File: src/rtl/bsh_pkg.sv
// bsh_pkg: shared mode and direction encodings for the pipelined barrel shifter
package bsh_pkg;
    localparam logic [1:0] BSH_LOGIC = 2'b00;
    localparam logic [1:0] BSH_ARITH = 2'b01;
    localparam logic [1:0] BSH_ROT   = 2'b10;
    localparam logic       BSH_LEFT  = 1'b0;
    localparam logic       BSH_RIGHT = 1'b1;
endpackage

File: src/rtl/bsh_pipe_stage.sv
// bsh_pipe_stage: conditional shift by SHIFT bits followed by a stall-holding register
module bsh_pipe_stage import bsh_pkg::*; #(
    parameter int WIDTH = 32,
    parameter int SHIFT = 1,
    parameter int SIDEW = 1
) (
    input  logic             clk,
    input  logic             rst,
    input  logic             adv,
    input  logic             in_valid,
    input  logic             in_en,
    input  logic             in_dir,
    input  logic             in_fill,
    input  logic [1:0]       in_mode,
    input  logic [WIDTH-1:0] in_data,
    input  logic [SIDEW-1:0] in_side,
    output logic             out_valid,
    output logic [WIDTH-1:0] out_data,
    output logic [SIDEW-1:0] out_side
);
    logic rot, arith;
    logic [WIDTH-1:0] left, right, shifted;
    // Reserved mode 11 matches neither decode and so falls through to logical.
    always_comb begin
        rot     = in_mode == BSH_ROT;
        arith   = in_mode == BSH_ARITH;
        left    = (in_data << SHIFT) | (rot ? in_data >> (WIDTH - SHIFT) : '0);
        right   = (in_data >> SHIFT) | (rot ? in_data << (WIDTH - SHIFT)
                                      : arith ? {WIDTH{in_fill}} << (WIDTH - SHIFT) : '0);
        shifted = !in_en ? in_data : in_dir == BSH_RIGHT ? right : left;
    end
    always_ff @(posedge clk) begin
        if (rst) begin
            out_valid <= 1'b0;
            out_data  <= '0;
            out_side  <= '0;
        end else if (adv) begin
            out_valid <= in_valid;
            out_data  <= shifted;
            out_side  <= in_side;
        end
    end
endmodule

File: src/rtl/bsh_pipe.sv
// bsh_pipe: pipelined log-shifter, one registered stage per shift-amount bit
module bsh_pipe import bsh_pkg::*; #(
    parameter int WIDTH = 32,
    parameter int SHW   = $clog2(WIDTH),
    parameter int TAGW  = 4
) (
    input  logic             clk,
    input  logic             rst,
    input  logic             in_valid,
    output logic             in_ready,
    input  logic [WIDTH-1:0] in_data,
    input  logic [SHW-1:0]   in_sh,
    input  logic             in_dir,
    input  logic [1:0]       in_mode,
    input  logic [TAGW-1:0]  in_tag,
    output logic             out_valid,
    input  logic             out_ready,
    output logic [WIDTH-1:0] out_data,
    output logic [TAGW-1:0]  out_tag
);
    // Side payload {fill, dir, mode, sh, tag}; fill is the operand's sign captured at issue.
    localparam int SW = TAGW + SHW + 4;
    logic             advance;
    logic             v    [SHW+1];
    logic [WIDTH-1:0] d    [SHW+1];
    logic [SW-1:0]    side [SHW+1];
    assign advance   = !out_valid || out_ready;
    assign in_ready  = advance;
    assign v[0]      = in_valid;
    assign d[0]      = in_data;
    assign side[0]   = {in_data[WIDTH-1], in_dir, in_mode, in_sh, in_tag};
    assign out_valid = v[SHW];
    assign out_data  = d[SHW];
    assign out_tag   = side[SHW][TAGW-1:0];
    for (genvar k = 0; k < SHW; k++) begin : g_stage
        bsh_pipe_stage #(.WIDTH(WIDTH), .SHIFT(1 << k), .SIDEW(SW)) u_stage (
            .clk      (clk),
            .rst      (rst),
            .adv      (advance),
            .in_valid (v[k]),
            .in_en    (side[k][TAGW+k]),
            .in_dir   (side[k][SW-2]),
            .in_fill  (side[k][SW-1]),
            .in_mode  (side[k][SW-3 -: 2]),
            .in_data  (d[k]),
            .in_side  (side[k]),
            .out_valid(v[k+1]),
            .out_data (d[k+1]),
            .out_side (side[k+1])
        );
    end
endmodule
File: config.mk
export PLATFORM = asap7
export DESIGN_NAME = bsh_pipe
export DESIGN_NICKNAME = d
export VERILOG_FILES = /design/src/rtl/bsh_pkg.sv /design/src/rtl/bsh_pipe_stage.sv /design/src/rtl/bsh_pipe.sv
export SDC_FILE = /design/constraint.sdc
export NUM_CORES = 1
export LEC_CHECK = 0
export BUFFER_PORTS_ARGS = -buffer_cell BUFx2_ASAP7_75t_R
export CORE_ASPECT_RATIO = 1.2
export CORE_MARGIN = 3
export CORE_UTILIZATION = 50
export CORNER = TC
export DETAILED_ROUTE_END_ITERATION = 7
export GPL_TIMING_DRIVEN = 1
export PLACE_DENSITY = 0.7
export SLEW_MARGIN = 20
export SYNTH_ARGS = -nofsm -noshare
export SYNTH_HDL_FRONTEND = slang
export SYNTH_SLANG_ARGS = --single-unit
export TNS_END_PERCENT = 10
File: constraint.sdc
# times in ps, capacitances in fF
create_clock -name clk -period 450 [get_ports clk]
set_input_delay 22.5 -clock clk [delete_from_list [all_inputs] [get_ports clk]]
set_output_delay 22.5 -clock clk [all_outputs]
set_load 0.5 [all_outputs]
==> flow_metrics.env, run 1 <==
export IMPL_status="finished clean"
export IMPL_layout_drive_gt1_share_pct=46.4
export IMPL_area_growth_pct=8.45
export IMPL_power_density_nw_per_um2=6850
export IMPL_post_cts_setup_buffer_count=0
export IMPL_worstPathRequired_ps=428
export IMPL_slew_headroom_pct=13.9
export IMPL_yosys_register_bits=211
export IMPL_yosysUniqueCellTypes=27
export IMPL_ios=86
export IMPL_wl_m2_um=1370
export IMPL_finalCriticalPeriod_ps=367
export IMPL_setup_tns_ps=0
export IMPL_post_cts_resized=0
export IMPL_coreArea_um2=346
export IMPL_synth_warnings=1
export IMPL_dieArea_um2=613
export IMPL_slew_violations=0
export IMPL_dp_cells=1423
export IMPL_reg2reg_from="g_stage[2].u_stage.out_side[7]$_SDFFE_PP0P_"
export IMPL_ant_nets=0
export IMPL_async_flop_share_pct=0
export IMPL_layoutNonFillerInstCount=1605
export IMPL_fillers=1744
export IMPL_cp_cell_sequence="NOR2x2, INVx6, BUFx3, BUFx2"
export IMPL_grt_pass1_wl_um=5670
export IMPL_final_nets=1489
export IMPL_n_antenna_cell=0
export IMPL_dr_pass1_iters=4
export IMPL_totalWireLength_um=3560
export IMPL_start_kind="register"
export IMPL_cp_end_kind="primary output"
export IMPL_cp_slowest_cell="BUFx3"
export IMPL_routed_top_layer="M5"
export IMPL_drc=0
export IMPL_clockBufferDepth=3
export IMPL_min_from="in_sh[4]"
export IMPL_clock_latency_ps=99
export IMPL_cts_tree="built"
export IMPL_regArea_um2=61.5
export IMPL_rows=75
export IMPL_hold_viol=0
export IMPL_rsz0062_at_grt="no"
export IMPL_place_gp_congestion=0.544
export IMPL_syn_area_um2=176
export IMPL_die_w_um=23.1
export IMPL_multi_input_area_um2=95.0
export IMPL_setup_worst_path_class="register to primary output"
export IMPL_netlist_instances=1330
export IMPL_wl_per_cell_um=2.22
export IMPL_drv_cap=0
export IMPL_grt_pass1_vias=11100
export IMPL_synth_ff_type="DFFHQNx1"
export IMPL_overflow=0
export IMPL_wl_m3_um=1840
export IMPL_p_leak_nw=167
export IMPL_start_util_pct=50.8
export IMPL_route_m4_wl_um=260
export IMPL_cts_sinks=211
export IMPL_h_tree_depth=1
export IMPL_dr_total_vias=12000
export IMPL_cts_inserted_buffers=25
export IMPL_crit_fanout=55
export IMPL_finalSetupViolCount=0
export IMPL_max_stage_delay_ps=67
export IMPL_ys_seq_area_share_pct=35.1
export IMPL_crit_start="g_stage[4].u_stage.out_valid$_SDFFE_PP0P_"
export IMPL_grt_max_degree=209
export IMPL_tightest_slew_ps=276
export IMPL_clock_fmax_mhz=2720
export IMPL_routed_via_density=7.50
export IMPL_drt_iter0_drc=326
export IMPL_clk_pin_slew_ps=15
export IMPL_hpwlAfterDp_um=2410
export IMPL_die_y_um=26.5
export IMPL_hp_class="input port to register"
export IMPL_syn_num_nets=1378
export IMPL_synth_area_per_cell_um2=0.132
export IMPL_cp_arrival_ps=345
export IMPL_fin_crit_sh_pct=81.6
export IMPL_grtUsageTotal_pct=6.78
export IMPL_port_buffers=85
export IMPL_clock_skew_ps=7.31
export IMPL_clockRootBuffer="BUFx4"
export IMPL_vdd_drop_max_mv=2.51
-- registers in the layout, summed over array words and instances, names as in the netlist --
register and cells:
g_stage.u_stage.out_data 160, g_stage.u_stage.out_side 46, g_stage.u_stage.out_valid 5
-- critical path: cells and delay by family, from the launching register on --
kind	cells	cell delay [ps]
buffers and inverters	3	137
DFF	1	62
and+or+nand+nor	1	27
-- what timing repair did --
action | 4_1_cts | 5_1_grt
hold buffers | 134 | 5
endpoints found under the setup margin | 0 | 0
endpoints found under the hold margin | 93 | 4
-- logic make-up (layout without fill, tap and decap cells) --
group | Yosys count | after routing | share of synthesized area, %
and+or+nand+nor | 278 | 278 | 14.1
DFF | 211 | 211 | 35.1
AOI/OAI and AO/OA | 578 | 578 | 40.0
buffers and inverters | 263 | 388 | 10.8
-- layout make-up --
class                           instances  area share, %
Multi-Input combinational cell        856           49.9
Inverter                              101           2.39
Clock inverter                          1         0.0383
Timing Repair Buffer                  246           10.1
Clock buffer                           40           2.92
Tap cell                              150           2.30
Sequential cell                       211           32.3
-- cell usage in the layout, fill, tap and decap left out, drive strengths merged --
| cell type | n |
|---|---|
| OR3 | 40 |
| DFFHQN | 211 |
| AND3 | 17 |
| AOI21 | 17 |
| AND4 | 2 |
| AOI211 | 86 |
| OA211 | 86 |
| AND2 | 99 |
| OAI21 | 1 |
| NOR2 | 3 |
| OR4 | 21 |
| AO32 | 1 |
| AO221 | 22 |
| AOI221 | 30 |
| NAND2 | 77 |
| OR2 | 19 |
| INV | 102 |
| AO21 | 127 |
| OAI22 | 30 |
| BUF | 286 |
| OA21 | 178 |
-- path summary, 6_finish.rpt --
kind | slack (ps) | depth (start not counted) | endpoint
hold reg to reg | 52 | 1 | g_stage[4].u_stage.out_valid$_SDFFE_PP0P_
setup reg to reg | 120 | 5 | g_stage[3].u_stage.out_data[7]$_SDFFE_PP0P_
hold / removal | 7 | 5 | g_stage[0].u_stage.out_side[8]$_SDFFE_PP0P_
setup / recovery | 83 | 4 | in_ready
-- power by group --
group	switching, W	internal (W)
Clock	0.000189	0.000224
Sequential	0.0000385	0.000601
Combinational	0.000103	0.000146
-- layer usage --
| metal | up-vias | track usage, % |
|---|---|---|
| M5 | 0 | 1.56 |
| M7 | - | 0 |
| M6 | 0 | 0 |
| M3 | 428 | 14.3 |
| M1 | 4950 | - |
| M4 | 70 | 1.99 |
| M2 | 6587 | 14.8 |
-- synth_stat cells, types with 13 or more instances --
| cell type | instances | share of area, % |
|---|---|---|
| OA21x2 | 178 | 10 |
| OR3x1 | 40 | 2.0 |
| AOI221x1 | 30 | 3.5 |
| AOI21x1 | 17 | 1.1 |
| NAND2x1 | 77 | 3.8 |
| AOI211x1 | 86 | 8.6 |
| AO221x1 | 22 | 1.8 |
| OA211x2 | 86 | 5.7 |
| BUFx6f | 13 | 1.1 |
| BUFx3 | 29 | 1.4 |
| OAI22x1 | 30 | 2.5 |
| OR4x1 | 21 | 1.2 |
| INVx1 | 97 | 2.4 |
| AO21x1 | 127 | 6.3 |
| AND2x2 | 99 | 4.9 |
| AND3x1 | 17 | 0.85 |
| BUFx2 | 113 | 4.7 |
| DFFHQNx1 | 211 | 35 |
| OR2x2 | 19 | 0.95 |
-- per-stage QoR --
stage | area, µm² | total power, W | hold WS (ps) | setup slack (ps) | utilization (%)
6_report | 190 | 0.00130 | 6.97 | 82.8 | 55.1
4_1_cts | 189 | 0.00131 | 0.935 | 82.7 | 54.8
5_1_grt | 190 | 0.00134 | 0.177 | 69.4 | 55.1
3_3_place_gp | 174 | 0.000880 | 54.0 | 146 | 50.4
3_5_place_dp | 174 | 0.000881 | 54.6 | 143 | 50.4
2_1_floorplan | 176 | 0.000855 | 35.7 | 222 | -
Power figures use the tool's default switching activity.
==> run 2, diff against run 1 <==
ABC_AREA = 1   (was default)
PLACE_DENSITY = 0.72   (was 0.7)
clock period = 315 ps   (was 450 ps; I/O delays follow)
==> run 2 against run 1 <==
  * Via count up 8.0%
  * Highest routed layer unchanged
  * Global-route usage is 0.068 points lower
  * Combinational power rose by 70%
  * Synthesized cell count grew 16%
  * Critical path depth stayed put
  * Die area grew 3.8%
  * First-iteration DRC count fell by 20%
  * Clock power up 52%
  * Register-to-register slack got worse by 120 ps
  * Clock-buffer cell count grew 4
  * Largest power group unchanged
  * The run now ends with negative setup slack unresolved
  * Final area is 8.6% higher
==> flow_metrics.env, run 2 <==
export IMPL_status="finished, violations left"
export IMPL_violations="negative setup slack"
export IMPL_async_flop_share_pct=0
export IMPL_post_cts_setup_buffer_count=0
export IMPL_die_y_um=27.0
export IMPL_cp_arrival_ps=395
export IMPL_cp_slowest_cell="DFFHQNx1"
export IMPL_reg_top3="g_stage.u_stage.out_data x160, g_stage.u_stage.out_side x46, g_stage.u_stage.out_valid x5"
export IMPL_cp_end_kind="register"
export IMPL_drc=0
export IMPL_yosys_top_cells_area="DFFHQNx1 (33%), AOI21x1 (15%), AO21x1 (11%), OA21x2 (9.7%), OAI21x1 (8.1%)"
export IMPL_grt_max_degree=215
export IMPL_hp_class="input port to register"
export IMPL_fin_util_pct=57.6
export IMPL_setup_worst_path_class="register to register"
export IMPL_clockBufferDepth=3
export IMPL_mostFrequentLayoutCells="BUFx2 (284), AO21x1 (235), AOI21x1 (233)"
export IMPL_clock_fmax_mhz=3160
export IMPL_crit_buf_inv=1
export IMPL_yosys_top_cells_count="AO21x1 (235), AOI21x1 (233), DFFHQNx1 (211)"
export IMPL_totalWireLength_um=3580
export IMPL_tightest_slew_ps=271
export IMPL_port_buffers=85
export IMPL_slew_headroom_pct=15.4
export IMPL_rows=76
export IMPL_layout_drive_gt1_share_pct=34.9
export IMPL_dieArea_um2=636
export IMPL_wl_per_cell_um=1.89
export IMPL_final_common_cell="BUFx2"
export IMPL_clock_latency_ps=99
export IMPL_yosysTopAreaCell="DFFHQNx1"
export IMPL_cts_inserted_buffers=25
export IMPL_grtUsageTotal_pct=6.71
export IMPL_crit_fanout=214
export IMPL_fin_crit_sh_pct=101
export IMPL_fin_ws_ps=-1.94
export IMPL_cts_sinks=211
export IMPL_h_tree_depth=1
export IMPL_synth_most_common_cell="AO21x1"
export IMPL_overflow=0
export IMPL_grt_pass1_wl_um=5930
export IMPL_power_total_w=0.00197
export IMPL_rsz0062_at_grt="yes"
export IMPL_drt_iter0_drc=262
export IMPL_ios=86
export IMPL_p_leak_nw=180
export IMPL_final_nets=1774
export IMPL_place_gp_congestion=0.550
export IMPL_dr_pass1_iters=4
export IMPL_place_area_um2=187
export IMPL_netlist_instances=1549
export IMPL_cp_top_family="compound AO/OA/AOI/OAI gates"
export IMPL_yosys_register_bits=211
export IMPL_synth_area_per_cell_um2=0.119
export IMPL_clock_skew_ps=9.04
export IMPL_clockRootBuffer="BUFx4"
export IMPL_start_kind="register"
export IMPL_cts_tree="built"
export IMPL_fillers=1850
export IMPL_vdd_drop_max_mv=3.06
export IMPL_max_stage_delay_ps=63
export IMPL_routed_via_density=6.85
export IMPL_area_growth_pct=12.2
export IMPL_ys_seq_area_share_pct=33.4
export IMPL_ant_nets=0
export IMPL_coreArea_um2=359
export IMPL_synth_warnings=1
export IMPL_setup_tns_ps=-11.4
export IMPL_hold_viol=0
export IMPL_power_density_nw_per_um2=9540
export IMPL_top_register="g_stage.u_stage.out_data"
export IMPL_clk_pin_slew_ps=16
export IMPL_worstPathRequired_ps=393
export IMPL_cp_cell_sequence="NOR2x2, BUFx24, AO21x1, AOI21x1"
export IMPL_finalCriticalPeriod_ps=317
export IMPL_hpwlAfterDp_um=2520
export IMPL_synth_top_cell_area_share_pct=33.4
export IMPL_syn_num_nets=1597
export IMPL_largest_reg_flops=160
export IMPL_slew_violations=0
export IMPL_dr_total_vias=13000
export IMPL_final_cell_area_um2=207
export IMPL_multi_input_area_um2=104
export IMPL_grt_pass1_vias=12300
export IMPL_drv_cap=0
export IMPL_synth_ff_type="DFFHQNx1"
export IMPL_syn_area_um2=184
export IMPL_regArea_um2=61.6
export IMPL_start_util_pct=51.3
export IMPL_yosysUniqueCellTypes=20
export IMPL_whs_ps=6.38
export IMPL_die_w_um=23.5
export IMPL_finalSetupViolCount=8
export IMPL_n_antenna_cell=0
==> run 2: routing by layer <==
layer / GRT usage (%) / up-vias / routed length [µm]
M1: - / 5489 / -
M3: 14.2 / 377 / 1810
M5: 1.34 / 0 / 83
M7: 0 / - / 0
M2: 14.9 / 7048 / 1440
M4: 1.88 / 80 / 248
M6: 0 / 0 / 0
==> run 2: cells by family after synthesis <==
| family | count (synthesis) | share of synthesized area [%] |
|---|---|---|
| compound gates | 773 | 43.8 |
| buf+inv | 307 | 10.4 |
| flops | 211 | 33.4 |
| simple gates | 258 | 12.4 |
==> run 2: path summary, 6_finish.rpt <==
kind,startpoint,endpoint,slack [ps],depth (start not counted)
hold reg to reg,g_stage[3].u_stage.out_side[1]$_SDFFE_PP0P_,g_stage[4].u_stage.out_side[1]$_SDFFE_PP0P_,49,1
hold / removal,in_data[2],g_stage[0].u_stage.out_data[2]$_SDFFE_PP0P_,6,7
setup reg to reg,g_stage[4].u_stage.out_valid$_SDFFE_PP0P_,g_stage[4].u_stage.out_data[26]$_SDFFE_PP0P_,-2,4
setup / recovery,g_stage[4].u_stage.out_valid$_SDFFE_PP0P_,g_stage[4].u_stage.out_data[26]$_SDFFE_PP0P_,-2,4
==> run 2: final cells by class <==
type / count / area share [%]
multi-input combinational: 1031 / 50.1
sequential: 211 / 29.8
timing repair buffer: 310 / 11.7
inverter: 147 / 3.25
clock buffer: 44 / 2.96
tap: 152 / 2.14
clock inverter: 1 / 0.0353
==> run 2: per-stage QoR <==
step                instances  worst slack [ps]
floorplan                1549              98.3
global placement         1660              59.9
detailed placement       1660              57.6
CTS                      1896              5.23
global route             1896             -8.75
finish                   1896             -1.94
==> run 2: tightest hold or removal path, cell delays in order <==
cell,delay (ps)
BUFx2,15
BUFx2,19
AO21x1,21
OAI21x1,11
BUFx2,15
INVx1,6
BUFx2,17
==> run 2: power by group <==
| group | internal [W] | switching (W) | total, W |
|---|---|---|---|
| Sequential | 0.000863 | 0.0000538 | 0.000917 |
| Combinational | 0.000214 | 0.000212 | 0.000426 |
| Clock | 0.000349 | 0.000279 | 0.000628 |
==> run 2: timing repair <==
action / in CTS / in global routing
setup endpoints to repair: 1 / 1
hold buffers: 192 / 0
endpoints found under the hold margin: 79 / 0
gates resized for setup: 1 / 2
==> run 3, diff against run 2 <==
CORE_UTILIZATION = 40   (was 50)
PLACE_DENSITY = 0.62   (was 0.72)
==> run 3 against run 2 <==
  * The run ends with max-slew violations, negative setup slack unresolved
  * Non-clock buffer count fell by 60
  * Via count is 4.3% lower
  * Global-route usage shrank 0.95 points
  * Final cell count decreased by 3.4%
  * Sequential share of layout area rose by 0.60 points
  * Final area shrank 2.0%
  * Die area rose by 19%
  * Critical path depth did not move
  * Sequential cell count is the same
  * Clock power shrank 3.3%
  * Register-to-register slack got worse by 24 ps
  * Worst hold slack worse by 0.97 ps
  * Critical path type unchanged
  * Highest routed layer unchanged
==> flow_metrics.env, run 3 (synthesized netlist as in run 2, its figures left out) <==
export IMPL_routed_via_density=6.79
export IMPL_grt_pass1_wl_um=5910
export IMPL_dieArea_um2=755
export IMPL_grtUsageTotal_pct=5.77
export IMPL_max_stage_delay_ps=63
export IMPL_hold_viol=0
export IMPL_wl_per_cell_um=1.99
export IMPL_status="finished, violations left"
export IMPL_dp_cells=1680
export IMPL_cts_inserted_buffers=14
export IMPL_p_leak_nw=176
export IMPL_drv_cap=0
export IMPL_slew_headroom_pct=-5.31
export IMPL_final_common_cell="AO21x1"
export IMPL_fillers=2284
export IMPL_hp_class="input port to register"
export IMPL_setup_tns_ps=-608
export IMPL_final_cell_area_um2=203
export IMPL_whs_ps=5.42
export IMPL_ios=86
export IMPL_mostFrequentLayoutCells="AO21x1 (235), AOI21x1 (233), BUFx2 (216)"
export IMPL_layoutNonFillerInstCount=1832
export IMPL_clock_fmax_mhz=2940
export IMPL_r2r_cells=4
export IMPL_wl_m3_um=1790
export IMPL_hpwlAfterDp_um=2600
export IMPL_drc=0
export IMPL_clk_pin_slew_ps=17
export IMPL_post_cts_resized=0
export IMPL_coreArea_um2=454
export IMPL_crit_fanout=214
export IMPL_power_density_nw_per_um2=9550
export IMPL_clockBufferDepth=3
export IMPL_layout_drive_gt1_share_pct=31.6
export IMPL_power_total_w=0.00193
export IMPL_crit_path_frequent_cell="OA21x2"
export IMPL_cp_slowest_cell="OA21x2"
export IMPL_ant_nets=0
export IMPL_h_tree_depth=1
export IMPL_port_buffers=85
export IMPL_r2r_setup_slack_ps=-26
export IMPL_place_area_um2=187
export IMPL_n_antenna_cell=0
export IMPL_rsz0062_at_grt="no"
export IMPL_route_m4_wl_um=267
export IMPL_post_cts_setup_buffer_count=0
export IMPL_start_util_pct=40.6
export IMPL_start_kind="register"
export IMPL_clock_latency_ps=82
export IMPL_fin_ws_ps=-25.6
export IMPL_vdd_drop_max_mv=3.33
export IMPL_place_gp_congestion=0.546
export IMPL_finalSetupViolCount=46
export IMPL_setup_worst_path_class="register to register"
export IMPL_tightest_slew_ps=337
export IMPL_totalWireLength_um=3640
export IMPL_reg_top3="g_stage.u_stage.out_data x160, g_stage.u_stage.out_side x46, g_stage.u_stage.out_valid x5"
export IMPL_final_nets=1703
export IMPL_clockRootBuffer="BUFx8"
export IMPL_dr_total_vias=12400
export IMPL_finalCriticalPeriod_ps=341
export IMPL_timing_rr_end="g_stage[3].u_stage.out_side[11]$_SDFFE_PP0P_"
export IMPL_die_w_um=25.6
export IMPL_slew_violations=27
export IMPL_area_growth_pct=9.93
export IMPL_drt_iter0_drc=297
export IMPL_top_register="g_stage.u_stage.out_data"
export IMPL_violations="max-slew violations, negative setup slack"
export IMPL_wl_m2_um=1520
export IMPL_fin_crit_sh_pct=108
export IMPL_worstPathRequired_ps=384
export IMPL_cp_cell_sequence="NOR2x2, BUFx24, OA21x2, OA21x2"
export IMPL_overflow=0
export IMPL_min_to="g_stage[0].u_stage.out_side[1]$_SDFFE_PP0P_"
export IMPL_largest_reg_flops=160
export IMPL_grt_max_degree=215
export IMPL_die_y_um=29.5
export IMPL_rows=86
export IMPL_grt_pass1_vias=11800
export IMPL_cts_sinks=211
export IMPL_reg2reg_from="g_stage[4].u_stage.out_valid$_SDFFE_PP0P_"
export IMPL_cp_arrival_ps=410
export IMPL_clock_skew_ps=6.91
export IMPL_dr_pass1_iters=4
export IMPL_hold_path_depth=5
export IMPL_cp_end_kind="register"
export IMPL_min_from="in_tag[1]"
export IMPL_cts_tree="built"
run 3: changes by cell type in the layout (fill, tap and decap cells not counted), moves of 2 or more:
cell,before,now
BUFx2,284,216
BUFx4,3,0
BUFx8,22,3
BUFx3,20,22
BUFx16f,0,12
BUFx10,1,3
CKINVDCx6p67,0,2
BUFx4f,10,0
BUFx6f,13,9
run 3: area by class of cell:
cell class / instances / area, µm² / area share [%]
multi-input combinational: 1031 / 104 / 51.1
clock inverter: 4 / 0.889 / 0.439
sequential: 211 / 61.6 / 30.4
tap: 172 / 5.02 / 2.48
inverter: 147 / 6.68 / 3.30
timing repair buffer: 250 / 20.2 / 9.97
clock buffer: 17 / 4.65 / 2.30
run 3: how the worst max path moves through the flow:
| stage | start | cells after the start | slack [ps] | to |
|---|---|---|---|---|
| 3_3_place_gp | g_stage[4].u_stage.out_valid$_SDFFE_PP0P_ | 4 | 60 | g_stage[4].u_stage.out_data[27]$_SDFFE_PP0P_ |
| 4_1_cts | g_stage[4].u_stage.out_valid$_SDFFE_PP0P_ | 3 | 24 | in_ready |
| 2_1_floorplan | g_stage[3].u_stage.out_side[11]$_SDFFE_PP0P_ | 6 | 98 | g_stage[4].u_stage.out_data[21]$_SDFFE_PP0P_ |
| 5_1_grt | g_stage[4].u_stage.out_valid$_SDFFE_PP0P_ | 3 | 6 | in_ready |
| 6_report | g_stage[4].u_stage.out_valid$_SDFFE_PP0P_ | 4 | -26 | g_stage[3].u_stage.out_side[11]$_SDFFE_PP0P_ |
| 3_5_place_dp | g_stage[4].u_stage.out_valid$_SDFFE_PP0P_ | 4 | 56 | g_stage[4].u_stage.out_data[14]$_SDFFE_PP0P_ |
run 3: worst max-delay path, delay by kind of cell, from the launching register on:
| kind | cells | cell delay (ps) |
|---|---|---|
| AO/OA/AOI/OAI | 2 | 86 |
| flip-flops | 1 | 61 |
| AND/OR/NAND/NOR | 1 | 28 |
| buffers and inverters | 1 | 44 |
run 3: repair_timing:
item,in CTS,in global routing
hold endpoints to repair,66,1
setup endpoints to repair,0,28
hold buffers,130,1
run 3: per-stage QoR:
stage | setup WS (ps) | util, %
floorplan | 98.3 | -
global placement | 60.3 | 41.3
detailed placement | 56.1 | 41.3
CTS | 24.2 | 44.6
global route | 6.04 | 44.6
finish | -25.6 | 44.6
run 3: report_power, final:
part           switching (W)  leakage, nW  internal, W
Clock               0.000287         7.81     0.000320
Combinational       0.000208          121     0.000202
Sequential         0.0000538         47.3     0.000863
run 3: per-layer routing:
metal / vias to the layer above / track usage [%] / part of all wire, %
M7: - / 0 / 0
M6: 0 / 0 / 0
M5: 0 / 0.884 / 1.8
M4: 46 / 1.83 / 7.3
M3: 319 / 11.7 / 49
M2: 6738 / 13.4 / 42
M1: 5334 / - / -
